--- src/rtl/io_responder_if.sv ---
// Memory-bus view of the I/O window: the CPU initiates address/data/strobe and
// the responder returns the window hit plus combinational read data.
interface io_responder_if;
  logic [15:0] Addr;
  logic [15:0] Data;
  logic        Mem_Write;
  logic        io_hit;
  logic [15:0] Rd_Data;

  modport master (output Addr, Data, Mem_Write, input io_hit, Rd_Data);
  modport slave  (input Addr, Data, Mem_Write, output io_hit, Rd_Data);
endinterface

--- src/rtl/io_responder.sv ---
// 8-word memory-mapped I/O responder: GPIO out, synchronized GPIO in with edge
// capture, and an optional compare timer built only when IO_TIMER_EN is defined.
module io_responder #(
  parameter logic [15:0] BASE_ADDR = 16'hFF00
) (
  input  logic          CLK,
  input  logic          RST,
  io_responder_if.slave bus,
  input  logic [15:0]   gpio_in,
  output logic [15:0]   gpio_out,
  output logic          irq
);

  typedef enum logic [2:0] {
    OFF_GPIO_OUT  = 3'd0,
    OFF_GPIO_IN   = 3'd1,
    OFF_EDGE_STAT = 3'd2,
    OFF_EDGE_MASK = 3'd3,
    OFF_TMR_CTRL  = 3'd4,
    OFF_TMR_CMP   = 3'd5,
    OFF_TMR_CNT   = 3'd6,
    OFF_STATUS    = 3'd7
  } io_off_t;

  logic        wr;
  logic        wr_gpio_out;
  logic        wr_edge_stat;
  logic        wr_edge_mask;

  logic [15:0] gpio_out_q;
  logic [15:0] sync1_q;
  logic [15:0] sync2_q;
  logic [15:0] prev_q;
  logic [15:0] edge_stat_q;
  logic [15:0] edge_mask_q;
  logic [15:0] rise;
  logic [15:0] w1c_mask;
  logic        irq_q;

  // Timer-side values seen by the read mux and interrupt; constant without the timer.
  logic        tmr_irq;
  logic        tf_rd;
  logic [15:0] tmr_ctrl_rd;
  logic [15:0] tmr_cmp_rd;
  logic [15:0] tmr_cnt_rd;

  assign bus.io_hit   = (bus.Addr[15:3] == BASE_ADDR[15:3]);
  assign wr           = bus.Mem_Write & bus.io_hit;
  assign wr_gpio_out  = wr && (bus.Addr[2:0] == OFF_GPIO_OUT);
  assign wr_edge_stat = wr && (bus.Addr[2:0] == OFF_EDGE_STAT);
  assign wr_edge_mask = wr && (bus.Addr[2:0] == OFF_EDGE_MASK);

  assign rise     = sync2_q & ~prev_q;
  assign w1c_mask = wr_edge_stat ? bus.Data : 16'd0;

  always_ff @(posedge CLK) begin
    // NOTE: registered state uses non-blocking assignments so every flop samples
    // pre-edge values, e.g. the sync chain shifts by exactly one stage per clock.
    if (RST) begin
      gpio_out_q  <= '0;
      sync1_q     <= '0;
      sync2_q     <= '0;
      prev_q      <= '0;
      edge_stat_q <= '0;
      edge_mask_q <= '0;
      irq_q       <= 1'b0;
    end else begin
      sync1_q     <= gpio_in;
      sync2_q     <= sync1_q;
      prev_q      <= sync2_q;
      // OR-ing rise after the clear lets a same-cycle edge win over W1C.
      edge_stat_q <= (edge_stat_q & ~w1c_mask) | rise;
      if (wr_gpio_out)  gpio_out_q  <= bus.Data;
      if (wr_edge_mask) edge_mask_q <= bus.Data;
      irq_q       <= (|(edge_stat_q & edge_mask_q)) | tmr_irq;
    end
  end

  assign gpio_out = gpio_out_q;
  assign irq      = irq_q;

  always_comb begin
    // NOTE: default first so every path assigns Rd_Data and no latch is inferred.
    bus.Rd_Data = '0;
    if (bus.io_hit) begin
      case (bus.Addr[2:0])
        OFF_GPIO_OUT:  bus.Rd_Data = gpio_out_q;
        OFF_GPIO_IN:   bus.Rd_Data = sync2_q;
        OFF_EDGE_STAT: bus.Rd_Data = edge_stat_q;
        OFF_EDGE_MASK: bus.Rd_Data = edge_mask_q;
        OFF_TMR_CTRL:  bus.Rd_Data = tmr_ctrl_rd;
        OFF_TMR_CMP:   bus.Rd_Data = tmr_cmp_rd;
        OFF_TMR_CNT:   bus.Rd_Data = tmr_cnt_rd;
        OFF_STATUS:    bus.Rd_Data = {14'd0, irq_q, tf_rd};
        default:       bus.Rd_Data = '0;
      endcase
    end
  end

`ifdef IO_TIMER_EN
  typedef enum logic {
    TMR_IDLE = 1'b0,
    TMR_RUN  = 1'b1
  } tmr_state_t;

  tmr_state_t  tmr_state_q;
  tmr_state_t  tmr_state_d;
  logic        tmr_auto_q;
  logic        tmr_tie_q;
  logic [15:0] tmr_cmp_q;
  logic [15:0] tmr_cnt_q;
  logic [15:0] tmr_cnt_d;
  logic        tf_q;
  logic        tf_d;
  logic        tmr_match;
  logic        wr_ctrl;
  logic        wr_cmp;
  logic        wr_cnt;
  logic        wr_status;

  assign wr_ctrl   = wr && (bus.Addr[2:0] == OFF_TMR_CTRL);
  assign wr_cmp    = wr && (bus.Addr[2:0] == OFF_TMR_CMP);
  assign wr_cnt    = wr && (bus.Addr[2:0] == OFF_TMR_CNT);
  assign wr_status = wr && (bus.Addr[2:0] == OFF_STATUS);
  assign tmr_match = (tmr_state_q == TMR_RUN) && (tmr_cnt_q == tmr_cmp_q);

  always_ff @(posedge CLK) begin
    if (RST) tmr_state_q <= TMR_IDLE;
    else     tmr_state_q <= tmr_state_d;
  end

  // A CTRL write beats the one-shot self-disable.
  always_comb begin
    tmr_state_d = tmr_state_q;
    if (wr_ctrl)                        tmr_state_d = bus.Data[0] ? TMR_RUN : TMR_IDLE;
    else if (tmr_match && !tmr_auto_q)  tmr_state_d = TMR_IDLE;
  end

  always_comb begin
    tmr_cnt_d = tmr_cnt_q;
    tf_d      = tf_q;
    if (tmr_match)                   tmr_cnt_d = tmr_auto_q ? 16'd0 : tmr_cnt_q;
    else if (tmr_state_q == TMR_RUN) tmr_cnt_d = tmr_cnt_q + 16'd1;
    if (wr_cnt)                      tmr_cnt_d = bus.Data;
    if (wr_status && bus.Data[0])    tf_d      = 1'b0;
    if (tmr_match)                   tf_d      = 1'b1;
  end

  always_ff @(posedge CLK) begin
    if (RST) begin
      tmr_auto_q <= 1'b0;
      tmr_tie_q  <= 1'b0;
      tmr_cmp_q  <= '0;
      tmr_cnt_q  <= '0;
      tf_q       <= 1'b0;
    end else begin
      if (wr_ctrl) begin
        tmr_auto_q <= bus.Data[1];
        tmr_tie_q  <= bus.Data[2];
      end
      if (wr_cmp) tmr_cmp_q <= bus.Data;
      tmr_cnt_q <= tmr_cnt_d;
      tf_q      <= tf_d;
    end
  end

  assign tmr_irq     = tf_q & tmr_tie_q;
  assign tf_rd       = tf_q;
  assign tmr_ctrl_rd = {13'd0, tmr_tie_q, tmr_auto_q, tmr_state_q == TMR_RUN};
  assign tmr_cmp_rd  = tmr_cmp_q;
  assign tmr_cnt_rd  = tmr_cnt_q;
`else
  assign tmr_irq     = 1'b0;
  assign tf_rd       = 1'b0;
  assign tmr_ctrl_rd = '0;
  assign tmr_cmp_rd  = '0;
  assign tmr_cnt_rd  = '0;
`endif

endmodule

--- src/flat_wrapper.sv ---
// flat-port wrapper written by rule: the top's interface ports become plain ports
module io_responder_flat 
#(
  parameter logic [15:0] BASE_ADDR = 16'hFF00
)
  (CLK, RST, gpio_in, gpio_out, irq, bus_Addr, bus_Data, bus_Mem_Write, bus_io_hit, bus_Rd_Data);
  io_responder_if bus_i ();
  input  logic CLK;
  input  logic RST;
  input  logic [15:0] gpio_in;
  output logic [15:0] gpio_out;
  output logic irq;
  input wire logic [$bits(bus_i.Addr)-1:0] bus_Addr;
  input wire logic [$bits(bus_i.Data)-1:0] bus_Data;
  input wire logic [$bits(bus_i.Mem_Write)-1:0] bus_Mem_Write;
  output wire logic [$bits(bus_i.io_hit)-1:0] bus_io_hit;
  output wire logic [$bits(bus_i.Rd_Data)-1:0] bus_Rd_Data;
  assign bus_i.Addr = bus_Addr;
  assign bus_i.Data = bus_Data;
  assign bus_i.Mem_Write = bus_Mem_Write;
  assign bus_io_hit = bus_i.io_hit;
  assign bus_Rd_Data = bus_i.Rd_Data;
  io_responder #(.BASE_ADDR(BASE_ADDR)) u_core (.CLK(CLK), .RST(RST), .bus(bus_i), .gpio_in(gpio_in), .gpio_out(gpio_out), .irq(irq));
endmodule
--- config.mk ---
export PLATFORM = asap7
export DESIGN_NAME = io_responder_flat
export DESIGN_NICKNAME = d
export VERILOG_FILES = /design/src/rtl/io_responder_if.sv /design/src/rtl/io_responder.sv /design/src/flat_wrapper.sv
export SDC_FILE = /design/constraint.sdc
export NUM_CORES = 1
export LEC_CHECK = 0
export BUFFER_PORTS_ARGS = -buffer_cell BUFx4_ASAP7_75t_R
export CAP_MARGIN = 20
export CORE_UTILIZATION = 40
export CORNER = WC
export CTS_BUF_LIST = BUFx4_ASAP7_75t_R
export CTS_CLUSTER_SIZE = 20
export DETAILED_ROUTE_END_ITERATION = 8
export GPL_TIMING_DRIVEN = 0
export SYNTH_ARGS = -nofsm -noshare
export SYNTH_HDL_FRONTEND = slang
export SYNTH_SLANG_ARGS = --single-unit
--- constraint.sdc ---
# times in ps, capacitances in fF
create_clock -name CLK -period 1010 [get_ports CLK]
set_input_delay 50.5 -clock CLK [delete_from_list [all_inputs] [get_ports CLK]]
set_output_delay 50.5 -clock CLK [all_outputs]
set_load 3 [all_outputs]
==> results.txt, run 1 <==
The total clock sinks came out at 97. The initial core utilization came out at 0.414. The H-tree was split into 3 levels.

0 antenna diodes ended up in the layout. Summed over all cells, the static leakage comes to 1040 nW. The buffering stage count on the worst path with inverters included came out at 3. The number of instances in the synthesized netlist came out at 471. Leaving out fill and tap cells, the most frequent cell in the layout is DFFHQNx1_ASAP7_75t_R.

Leaving out fill and tap cells, the most frequent cells in the layout are DFFHQNx1_ASAP7_75t_R (97), BUFx4_ASAP7_75t_R (93), BUFx2_ASAP7_75t_R (73). The overall fraction of global-route tracks in use came out at 0.0835. Entering global routing, the biggest net connects 19 pins. The slew at the pin with the worst max-slew slack came out at roughly 110 ps. The first global-routing pass estimated 2.17 mm of wire. From synthesis to final layout, the design area changed by 23.5%. The number of placement rows came out at 45.

The worst slew margin relative to its limit came out at 0.667. The top-level I/O count came out at 85. Summing every instance area after synthesis gives 62.5 um^2.

Measured along the x axis, the die boundary spans 14.5 um. The total number of nets in the final design came out at 633. In this run the critical register-to-register path is launched from u_core.edge_stat_q[13]$_SDFF_PP0_.

The worst path in the final design needs a cycle of 472 ps, including I/O delays and setup. The power density over the cells came out at 2070 mW/mm^2. The worst path meets setup with 538 ps of slack. Hold is met by about 12 ps. The worst setup path is launched from an input pin. STA classifies the critical path endpoint as an output pin.

The antenna violation net count after detailed routing is 0. The count of input and output buffers came out at 84. The final cell count without fillers came out at 677. Of the total power, registers draw 0.588. The net count of the mapped netlist is 522. The number of global-route vias before repair is 4270. The number of setup buffers added after CTS is 0. The y dimension of the die is 14.5 um. The final-report setup violation count came out at 0.

The clock latency on the worst-skew pair is about 100 ps. In this run, distinct cell masters in the synthesized netlist total 20. The fmax came out at 2120 MHz. Summed over all nets, wire length on M4 after detailed routing comes to 125 um. The cell depth of the worst flop-to-flop path is 3. The post-cts resize count is 0. The share of total power dissipated in the clock network is 0.317.

The overall power consumption came out at between 150 and 200 uW. In this run, placement finished with an instance count of 645. The maximum number of buffers from clock root to sink came out at 2. Dividing the detail-routed wire length by the instance count gives 2.10 um. The DRC violation count after routing came out at 0. The fraction of the yosys area taken by sequential cells is 0.453. The capturing point of the worst reg2reg path is u_core.irq$_SDFF_PP0_. In this run, the number of DRC markers left after iteration 0 of detailed routing was 57.

The maximum resistive drop on vdd is 871 uV. The largest delay contributor family on the critical path is simple AND/OR/NAND/NOR gates. Dividing the detail-routed via count by the number of cells gives around 6.6. For this block, the routed nets add up to ~1.4 mm of wire. Buffers inserted during clock tree synthesis total 9. The clock skew came out at 7.55 ps. The count of pins over their slew limit is 0.

The signal on the critical path passes through BUFx4 -> NOR2x1 -> AND5x1 -> AND5x1 -> BUFx2 -> OA21x2 -> BUFx4. The worst reg-to-reg setup slack came out at 763 ps. The run finished with clean final reports. The detailed placement HPWL came out at 1.12 mm. The combinational cell fraction of total power came out at 0.095.

The terminating pin of the worst hold path is u_core.sync1_q[6]$_SDFF_PP0_. Counting flops and latches in the post-synthesis netlist gives 97. The worst slack after detailed placement is 531 ps. Setup repair after global routing left no endpoint under its margin. The final hold violation count is 0. The wire length on M2 came out at 567 um. The first-pass iteration count of the detailed router is 2. The internal power of the cells totals 116 uW.

The share of the clock period used by the worst path after layout came out at 0.467. The die footprint came out at 210 um^2. The ratio of cells with drive above 1 in the final layout is 0.431. The placeable core region came out at between 150 and 200 um^2. The tree is rooted in a BUFx4_ASAP7_75t_R. The largest stage delay on the critical path is 91 ps. The per-instance average area after synthesis came out at 0.133 um^2. For this run, the number of Yosys warnings is 1. Clock-pin slew was measured on the worst setup and hold paths at 47 ps. On the critical path, the stage with the largest delay is an instance of AND5x1_ASAP7_75t_R. TritonCTS built the clock tree. Of the total power, the share spent switching nets is 0.268. The filler cells instantiated in the layout total 779. The switching component of the power came out at between 40 and 50 uW. The number of violations of the max-capacitance limit is 0.

The global placer's final weighted congestion came out at 0.569. The number of cells traversed by the worst hold path is 3. The wire length on M3 came out at roughly 660 um.

The worst setup path is of the input pin to output pin kind. The critical hold path startpoint is gpio_in[6]. The worst endpoint data arrival time is 421 ps.

The data required time of the critical path is ~960 ps. The routed layout has between 4000 and 5000 vias. The final total negative setup slack is 0 ps. Of all nets on the critical path, the largest fanout is 10.

The overflow left after global routing is 0. The kind of path behind the tightest hold check is input pin to flip-flop.
==> cell families after synthesis <==
family / share of synthesized area
flip-flops: 0.453
AND/OR/NAND/NOR: 0.212
AO/OA/AOI/OAI: 0.212
buffers and inverters: 0.123
==> flip-flops by register name, indices dropped and copies added, names as in the netlist <==
register and flops:
u_core.gpio_out 16, u_core.sync1_q 16, u_core.edge_mask_q 16, u_core.irq 1
u_core.prev_q 16, u_core.edge_stat_q 16, u_core.sync2_q 16
==> power by group through the flow <==
stage	combinational (mW)	clock (mW)	sequential, mW
2_1_floorplan	0.00784	0	0.0973
4_1_cts	0.0151	0.0515	0.0938
5_1_grt	0.0158	0.0542	0.0940
6_report	0.0151	0.0505	0.0938
3_3_place_gp	0.0142	0	0.0976
3_5_place_dp	0.0143	0	0.0976
==> worst min-delay path, delay by kind of cell <==
family / cells / cell delay, ps
AND/OR/NAND/NOR: 1 / 29
buffers and inverters: 2 / 59
==> Yosys cell counts, drive strengths merged <==
cell type / number / area (um^2)
DFFHQN: 97 / 28.3
BUF: 65 / 4.97
INV: 62 / 2.71
NOR2: 50 / 4.37
OR4: 50 / 5.10
OA211: 33 / 3.85
AO22: 30 / 3.94
OAI22: 24 / 3.50
AND2: 18 / 1.57
OA21: 18 / 1.84
AND4: 5 / 0.510
NAND2: 5 / 0.437
OR3: 4 / 0.350
OR2: 3 / 0.262
AND3: 2 / 0.175
AND5: 2 / 0.233
OR5: 2 / 0.233
AO32: 1 / 0.117
==> layout make-up <==
class,instances,area (um^2),share of cell area
Multi-Input combinational cell,247,26.5,0.344
Clock buffer,9,0.919,0.0119
Buffer,65,4.97,0.0645
Clock inverter,7,1.37,0.0178
Sequential cell,97,28.3,0.367
Timing Repair Buffer,100,9.74,0.126
Inverter,62,2.71,0.0352
Tap cell,90,2.62,0.0340
==> what timing repair did <==
action | in CTS | in global routing
hold buffers | 16 | 0
endpoints found under the hold margin | 16 | 0
endpoints found under the setup margin | 0 | 0
==> worst max path at each step <==
| stage | start | end | slack, ps | depth (start not counted) |
|---|---|---|---|---|
| 2_1_floorplan | bus_Addr[2] | u_core.gpio_out[10]$_SDFFE_PP0P_ | 632 | 6 |
| 3_3_place_gp | bus_Addr[1] | u_core.gpio_out[7]$_SDFFE_PP0P_ | 536 | 7 |
| 3_5_place_dp | bus_Addr[1] | u_core.gpio_out[10]$_SDFFE_PP0P_ | 531 | 7 |
| 4_1_cts | bus_Addr[5] | bus_Rd_Data[6] | 541 | 7 |
| 5_1_grt | bus_Addr[5] | bus_Rd_Data[9] | 530 | 7 |
| 6_report | bus_Addr[5] | bus_Rd_Data[9] | 538 | 7 |
==> stage by stage <==
step	utilization	cell area [um^2]
5_1_grt	0.511	77.1
3_5_place_dp	0.488	73.7
6_report	0.511	77.1
4_1_cts	0.511	77.1
2_1_floorplan	-	62.5
3_3_place_gp	0.488	73.7
==> per-layer routing <==
layer | global-route usage | part of all wire | vias up
M5 | 0.0301 | 0.048 | 0
M2 | 0.190 | 0.40 | 2340
M6 | 0 | 0 | 0
M3 | 0.161 | 0.46 | 266
M1 | - | - | 1834
M4 | 0.0258 | 0.088 | 59
M7 | 0 | 0 | -
Note: power is estimated with default switching activity, not from simulation.
==> run 2, diff against run 1 <==
==> constraint.sdc (replaced) <==
# times in ps, capacitances in fF
create_clock -name CLK -period 398 [get_ports CLK]
set_input_delay 19.9 -clock CLK [delete_from_list [all_inputs] [get_ports CLK]]
set_output_delay 19.9 -clock CLK [all_outputs]
set_load 3 [all_outputs]
==> results.txt, run 2 (synthesis results as in run 1) <==
The wire length on M3 came out at 677 um (was 658 um). The sequential cell area is 28.3 um^2 (unchanged). The first-pass iteration count of the detailed router is 4 (was 2). The cell depth of the worst flop-to-flop path was 3 (unchanged). The detailed router's first-iteration violation count is 65 (was 57). The routed length per instance is 2.04 um (was 2.10 um). The antenna violation net count after detailed routing is 0 (unchanged). The slew at the pin with the worst max-slew slack came out at 150 ps (was 107 ps). The final wirelength was 1.44 mm (was 1.42 mm). The overflow left after global routing is 0 (unchanged). The maximum number of buffers from clock root to sink is 2 (unchanged). For the finished layout, the period the worst path requires is 388 ps. The antenna cell count came out at 0 (unchanged). The largest delay contributor family on the critical path was simple AND/OR/NAND/NOR gates (unchanged). The number of CTS-inserted buffers is 9 (unchanged).

The global-route wire length before repair came to 2.19 mm (was 2.17 mm). The clock skew came out at 7.02 ps (was 7.55 ps). The highest net fanout along the worst path came to 10 (unchanged).

Result of the run: complete, no violations (unchanged). The ratio of cells with drive above 1 in the final layout came out at 0.458 (was 0.431). The clock tree from TritonCTS is built (unchanged). The via count of the routed design came to 4647 (was 4499). The number of placement rows came to 45 (unchanged). The number of cells traversed by the worst hold path is 4 (was 3).

The kind of path behind the tightest hold check was input pin to flip-flop (unchanged). The capturing point of the worst reg2reg path is u_core.irq$_SDFF_PP0_ (unchanged). The worst hold slack after final layout is 7.62 ps (was 11.5 ps). The count of input and output buffers is 84 (unchanged). The maximum resistive drop on vdd came out at 2230 uV (was 871 uV). The post-synthesis to final-layout area growth is 26.8% (was 23.5%). The fmax is 2580 MHz. The worst slew margin relative to its limit is 0.532 (was 0.667).

The data required time of the critical path is 378 ps (was 960 ps). The terminating pin of the worst hold path is u_core.sync1_q[3]$_SDFF_PP0_ (was u_core.sync1_q[6]$_SDFF_PP0_). The final hold violation count is 0 (unchanged). The worst endpoint data arrival time is 368 ps (was 421 ps). The clock latency on the worst-skew pair is 98 ps (was 99 ps). The buffering stage count on the worst path with inverters included came out at 3 (unchanged). The leakage power figure was 1070 nW (was 1040 nW). The count of pins over their slew limit came to 0 (unchanged). The y dimension of the die came out at 14.5 um (unchanged). The power density over the cells came out at 5130 mW/mm^2 (was 2070 mW/mm^2). The top-level I/O count came out at 85 (unchanged). The overall fraction of global-route tracks in use came to 0.0841 (was 0.0835). The critical hold path startpoint is gpio_in[3] (was gpio_in[6]).

Commonest non-fill, non-tap cells in the layout: BUFx2_ASAP7_75t_R (99), DFFHQNx1_ASAP7_75t_R (97), BUFx4_ASAP7_75t_R (92) (was DFFHQNx1_ASAP7_75t_R (97), BUFx4_ASAP7_75t_R (93), BUFx2_ASAP7_75t_R (73)). The final-report setup violation count is 0 (unchanged). The total number of nets in the final design is 660 (was 633).

The category of the worst setup path launch point is an input pin (unchanged). The horizontal extent of the die is 14.5 um (unchanged). The per-cell via count in the routed design came out at 6.60 (was 6.65). The H-tree depth reported by CTS came out at 3 (unchanged). The largest net degree at the start of global routing came out at 19 (unchanged). The slowest library cell on the worst path is AND5x1_ASAP7_75t_R (unchanged).

The number of global-route vias before repair came to 4359 (was 4270). The count of fill cells added during filler insertion is 784 (was 779). The detailed placement HPWL is 1.12 mm (unchanged).

The largest stage delay on the critical path came out at 95 ps (was 91 ps). The instance count on the critical path is 7 (unchanged). The die footprint came to 210 um^2 (unchanged). The M4 routed wirelength came out at 121 um (was 125 um). The total clock sinks came out at 97 (unchanged). The multi-input gate area in the final layout is 26.5 um^2 (unchanged). The global placer's final weighted congestion came out at 0.569 (unchanged).

The most common library cell in the layout ignoring fill and taps is BUFx2_ASAP7_75t_R (was DFFHQNx1_ASAP7_75t_R). CP cell instances: BUFx4 -> NOR2x1 -> AND5x1 -> AND5x1 -> BUFx6f -> OA21x2 -> BUFx4 (was BUFx4 -> NOR2x1 -> AND5x1 -> AND5x1 -> BUFx2 -> OA21x2 -> BUFx4). Of the available clock period, the critical path in the final layout requires 0.976. The nature of the critical path endpoint is an output pin (unchanged). The DRC violation count after routing was 0 (unchanged). The number of violations of the max-capacitance limit is 0 (unchanged). The classification of the worst setup path is input pin to output pin (unchanged). The initial core utilization came to 0.414 (unchanged). The final total negative setup slack is 0 ps (unchanged). The clock slew seen by the registers of the worst setup and hold paths is 47 ps (about the same). The worst reg-to-reg setup slack is 153 ps (was 763 ps).

The wire length on M2 came out at 573 um (was 567 um). The placeable core region came out at 151 um^2 (unchanged). The worst reg2reg path startpoint is u_core.edge_stat_q[13]$_SDFF_PP0_ (unchanged).

The root cell of the clock tree is BUFx4_ASAP7_75t_R (unchanged). RSZ-0062 raised after global routing: true (was false).
run 2: cell type report:
class / instances / share of cell area
Sequential cell: 97 / 0.357
Multi-Input combinational cell: 247 / 0.334
Clock buffer: 9 / 0.0116
Inverter: 62 / 0.0344
Buffer: 64 / 0.0628
Timing Repair Buffer: 128 / 0.149
Clock inverter: 7 / 0.0173
Tap cell: 90 / 0.0331
run 2: routing by layer:
layer  track usage  vias up  part of all wire
M1               -     1888                 -
M2           0.189     2435              0.40
M3           0.165      266              0.47
M4          0.0257       58             0.084
M5          0.0299        0             0.046
M6               0        0                 0
M7               0        -                 0
run 2: tightest hold or removal path: stages:
cell and delay [ps]:
BUFx2_ASAP7_75t_R 23, BUFx4_ASAP7_75t_R 37, BUFx2_ASAP7_75t_R 28, AND2x2_ASAP7_75t_R 27
run 2: metrics by stage:
step / cell area (um^2) / setup WS, ps / utilization / power (mW) / instances
finish: 79.2 / 9.68 / 0.525 / 0.406 / 704
global route: 79.2 / -0.384 / 0.525 / 0.418 / 704
detailed placement: 73.7 / -50.1 / 0.488 / 0.282 / 645
floorplan: 62.5 / 50.6 / - / 0.266 / 471
global placement: 73.7 / -45.0 / 0.488 / 0.282 / 645
CTS: 78.5 / 0.344 / 0.520 / 0.408 / 695
run 2: worst max-delay path by stage:
stage / to / from / slack [ps]
floorplan: u_core.gpio_out[10]$_SDFFE_PP0P_ / bus_Addr[2] / 51
global placement: u_core.gpio_out[7]$_SDFFE_PP0P_ / bus_Addr[1] / -45
detailed placement: u_core.gpio_out[10]$_SDFFE_PP0P_ / bus_Addr[1] / -50
CTS: bus_Rd_Data[6] / bus_Addr[1] / 0.3
global route: bus_Rd_Data[1] / u_core.edge_mask_q[1]$_SDFFE_PP0P_ / -0.4
finish: bus_Rd_Data[9] / bus_Addr[5] / 10
run 2: report_power, final:
part | total (mW) | internal (mW) | leakage (nW) | switching, mW
logic | 0.0406 | 0.0216 | 787 | 0.0182
registers | 0.238 | 0.232 | 256 | 0.00542
clock network | 0.128 | 0.0425 | 28.1 | 0.0858
run 2: what timing repair did:
| item | CTS | global route |
|---|---|---|
| pin swaps | 0 | 1 |
| setup buffers | 1 | 1 |
| resized for setup | 2 | 3 |
| setup endpoints to repair | 11 | 11 |
| hold buffers | 33 | 9 |
| hold endpoints to repair | 19 | 9 |
==> run 3, diff against run 2 <==
==> constraint.sdc (replaced) <==
# times in ps, capacitances in fF
create_clock -name CLK -period 465 [get_ports CLK]
set_input_delay 23.25 -clock CLK [delete_from_list [all_inputs] [get_ports CLK]]
set_output_delay 23.25 -clock CLK [all_outputs]
set_load 3 [all_outputs]
==> results.txt, run 3 (synthesis results as in run 1) <==
The largest stage delay on the critical path came out at 91 ps (was 95 ps). The clock skew is 7.00 ps (was 7.02 ps). The area of placed instances is 73.7 um^2 (unchanged).

The final worst slack is 48.0 ps (was 9.68 ps). The largest net degree at the start of global routing came out at 19 (unchanged). The global placer's final weighted congestion is 0.569 (unchanged).

The number of setup buffers added after CTS is 0 (was 1). The first-pass iteration count of the detailed router came to 4 (unchanged). The most common library cell in the layout ignoring fill and taps is DFFHQNx1_ASAP7_75t_R (was BUFx2_ASAP7_75t_R). The classification of the worst setup path is input pin to output pin (unchanged). The y dimension of the die came out at 14.5 um (unchanged). The post-synthesis to final-layout area growth came out at 25.3% (was 26.8%). The slowest library cell on the worst path was AND5x1_ASAP7_75t_R (unchanged).

The worst slew margin relative to its limit is 0.674 (was 0.532). The data required time of the critical path came out at 442 ps (was 378 ps). The die footprint came out at 210 um^2 (unchanged). The final total negative setup slack is 0 ps (unchanged). The largest delay contributor family on the critical path is simple AND/OR/NAND/NOR gates (unchanged). The number of violations of the max-capacitance limit is 0 (unchanged). The leakage power figure is 1050 nW (was 1070 nW). The routed design could run at a clock period as short as 417 ps. CP cell instances: BUFx4 -> NOR2x1 -> AND5x1 -> AND5x1 -> BUFx2 -> OA21x2 -> BUFx4 (was BUFx4 -> NOR2x1 -> AND5x1 -> AND5x1 -> BUFx6f -> OA21x2 -> BUFx4). The utilization of the core after routing is 0.519 (was 0.525). The detailed placement HPWL came out at 1.12 mm (unchanged).

The cell depth of the worst flop-to-flop path was 3 (unchanged). The number of CTS-inserted buffers is 9 (unchanged). The finished layout cell area is 78.3 um^2 (was 79.2 um^2). The ratio of cells with drive above 1 in the final layout is 0.446 (was 0.458). The hold buffer count at CTS came to 32 (was 33).

The critical hold path startpoint is RST (was gpio_in[3]). The top-level I/O count came out at 85 (unchanged). The clock latency on the worst-skew pair came to 99 ps (was 98 ps).

The post-cts resize count is 0 (was 2). The detailed router's first-iteration violation count came to 86 (was 65). The worst endpoint data arrival time came out at 394 ps (was 368 ps). The overall power consumption came to 347 uW (was 406 uW). The overall fraction of global-route tracks in use came to 0.0841 (unchanged). The maximum number of buffers from clock root to sink came to 2 (unchanged). The placeable core region came out at 151 um^2 (unchanged). The per-cell via count in the routed design was 6.64 (was 6.60). The power density over the cells came out at 4430 mW/mm^2 (was 5130 mW/mm^2). The worst hold slack after final layout is 3.55 ps (was 7.62 ps). The number of instances in the placed design was 645 (unchanged). The nature of the critical path endpoint is an output pin (unchanged). The highest net fanout along the worst path came to 10 (unchanged).

The category of the worst setup path launch point is an input pin (unchanged). The number of placement rows came out at 45 (unchanged). The DRC violation count after routing came out at 0 (unchanged). The maximum resistive drop on vdd came out at 1900 uV (was 2230 uV). The worst reg-to-reg setup slack came out at 220 ps (was 153 ps). The slew at the pin with the worst max-slew slack is 104 ps (was 150 ps). The antenna cell count is 0 (unchanged).

The root cell of the clock tree is BUFx4_ASAP7_75t_R (unchanged). Result of the run: complete, no violations (unchanged). The capturing point of the worst reg2reg path is u_core.irq$_SDFF_PP0_ (unchanged). The antenna violation net count after detailed routing came out at 0 (unchanged). The total number of nets in the final design came to 649 (was 660). The final-report setup violation count is 0 (unchanged).

The horizontal extent of the die was 14.5 um (unchanged). The number of global-route vias before repair is 4354 (was 4359). The via count of the routed design is 4599 (was 4647). RSZ-0062 raised after global routing: false (was true). The share of the clock period used by the worst path after layout came out at 0.897.

The total clock sinks is 97 (unchanged). The overflow left after global routing is 0 (unchanged). The clock slew seen by the registers of the worst setup and hold paths is 46 ps (was 47 ps). The worst slack after detailed placement is 13.6 ps (was -50.1 ps). The count of pins over their slew limit is 0 (unchanged).

The final hold violation count came out at 0 (unchanged). The terminating pin of the worst hold path was u_core.prev_q[15]$_SDFF_PP0_ (was u_core.sync1_q[3]$_SDFF_PP0_). The buffering stage count on the worst path with inverters included came out at 3 (unchanged).

The clock tree from TritonCTS was built (unchanged). Commonest non-fill, non-tap cells in the layout: DFFHQNx1_ASAP7_75t_R (97), BUFx4_ASAP7_75t_R (93), BUFx2_ASAP7_75t_R (89) (was BUFx2_ASAP7_75t_R (99), DFFHQNx1_ASAP7_75t_R (97), BUFx4_ASAP7_75t_R (92)). The final cell count without fillers is 693 (was 704). The final wirelength is 1.43 mm (was 1.44 mm). The count of input and output buffers was 84 (unchanged). The H-tree depth reported by CTS came to 3 (unchanged).

The number of cells traversed by the worst hold path came out at 3 (was 4). The initial core utilization is 0.414 (unchanged). Static timing analysis puts the maximum clock frequency at 2400 MHz. The worst reg2reg path startpoint is u_core.edge_stat_q[13]$_SDFF_PP0_ (unchanged). The kind of path behind the tightest hold check is input pin to flip-flop (unchanged). The routed length per instance was 2.06 um (was 2.04 um). The global-route wire length before repair is 2.19 mm (unchanged).
==> run 3: power breakdown <==
group | internal, mW | switching, mW | total, mW
clock network | 0.0364 | 0.0734 | 0.110
logic | 0.0176 | 0.0153 | 0.0336
registers | 0.198 | 0.00467 | 0.203
==> run 3: worst register-to-register path: cells and delay by family, from the launching register on <==
family	cells	stage delay [ps]
AO/OA/AOI/OAI	2	70
AND/OR/NAND/NOR	1	65
flip-flops	1	109
==> run 3: metal layers <==
metal  global-route usage  vias to the layer above  wire length (um)
M7                      0                        -                 0
M6                      0                        0                 0
M5                 0.0299                        0                66
M4                 0.0257                       58               130
M3                  0.165                      288               667
M2                  0.189                     2387               566
M1                      -                     1866                 -
==> run 3: layout make-up <==
| class | instances | area [um^2] |
|---|---|---|
| Multi-Input combinational cell | 247 | 26.5 |
| Clock buffer | 9 | 0.919 |
| Buffer | 65 | 4.97 |
| Timing Repair Buffer | 116 | 10.9 |
| Sequential cell | 97 | 28.3 |
| Tap cell | 90 | 2.62 |
| Fill cell | 788 | 72.6 |
| Inverter | 62 | 2.71 |
| Clock inverter | 7 | 1.37 |
==> run 3: worst max path at each step <==
stage,start,to,slack [ps],cells past startpoint
global placement,bus_Addr[1],u_core.gpio_out[7]$_SDFFE_PP0P_,19,7
floorplan,bus_Addr[2],u_core.gpio_out[10]$_SDFFE_PP0P_,114,6
detailed placement,bus_Addr[1],u_core.gpio_out[10]$_SDFFE_PP0P_,14,7
CTS,u_core.edge_mask_q[1]$_SDFFE_PP0P_,bus_Rd_Data[1],48,5
global route,u_core.edge_mask_q[1]$_SDFFE_PP0P_,bus_Rd_Data[1],34,5
finish,bus_Addr[5],bus_Rd_Data[9],48,7
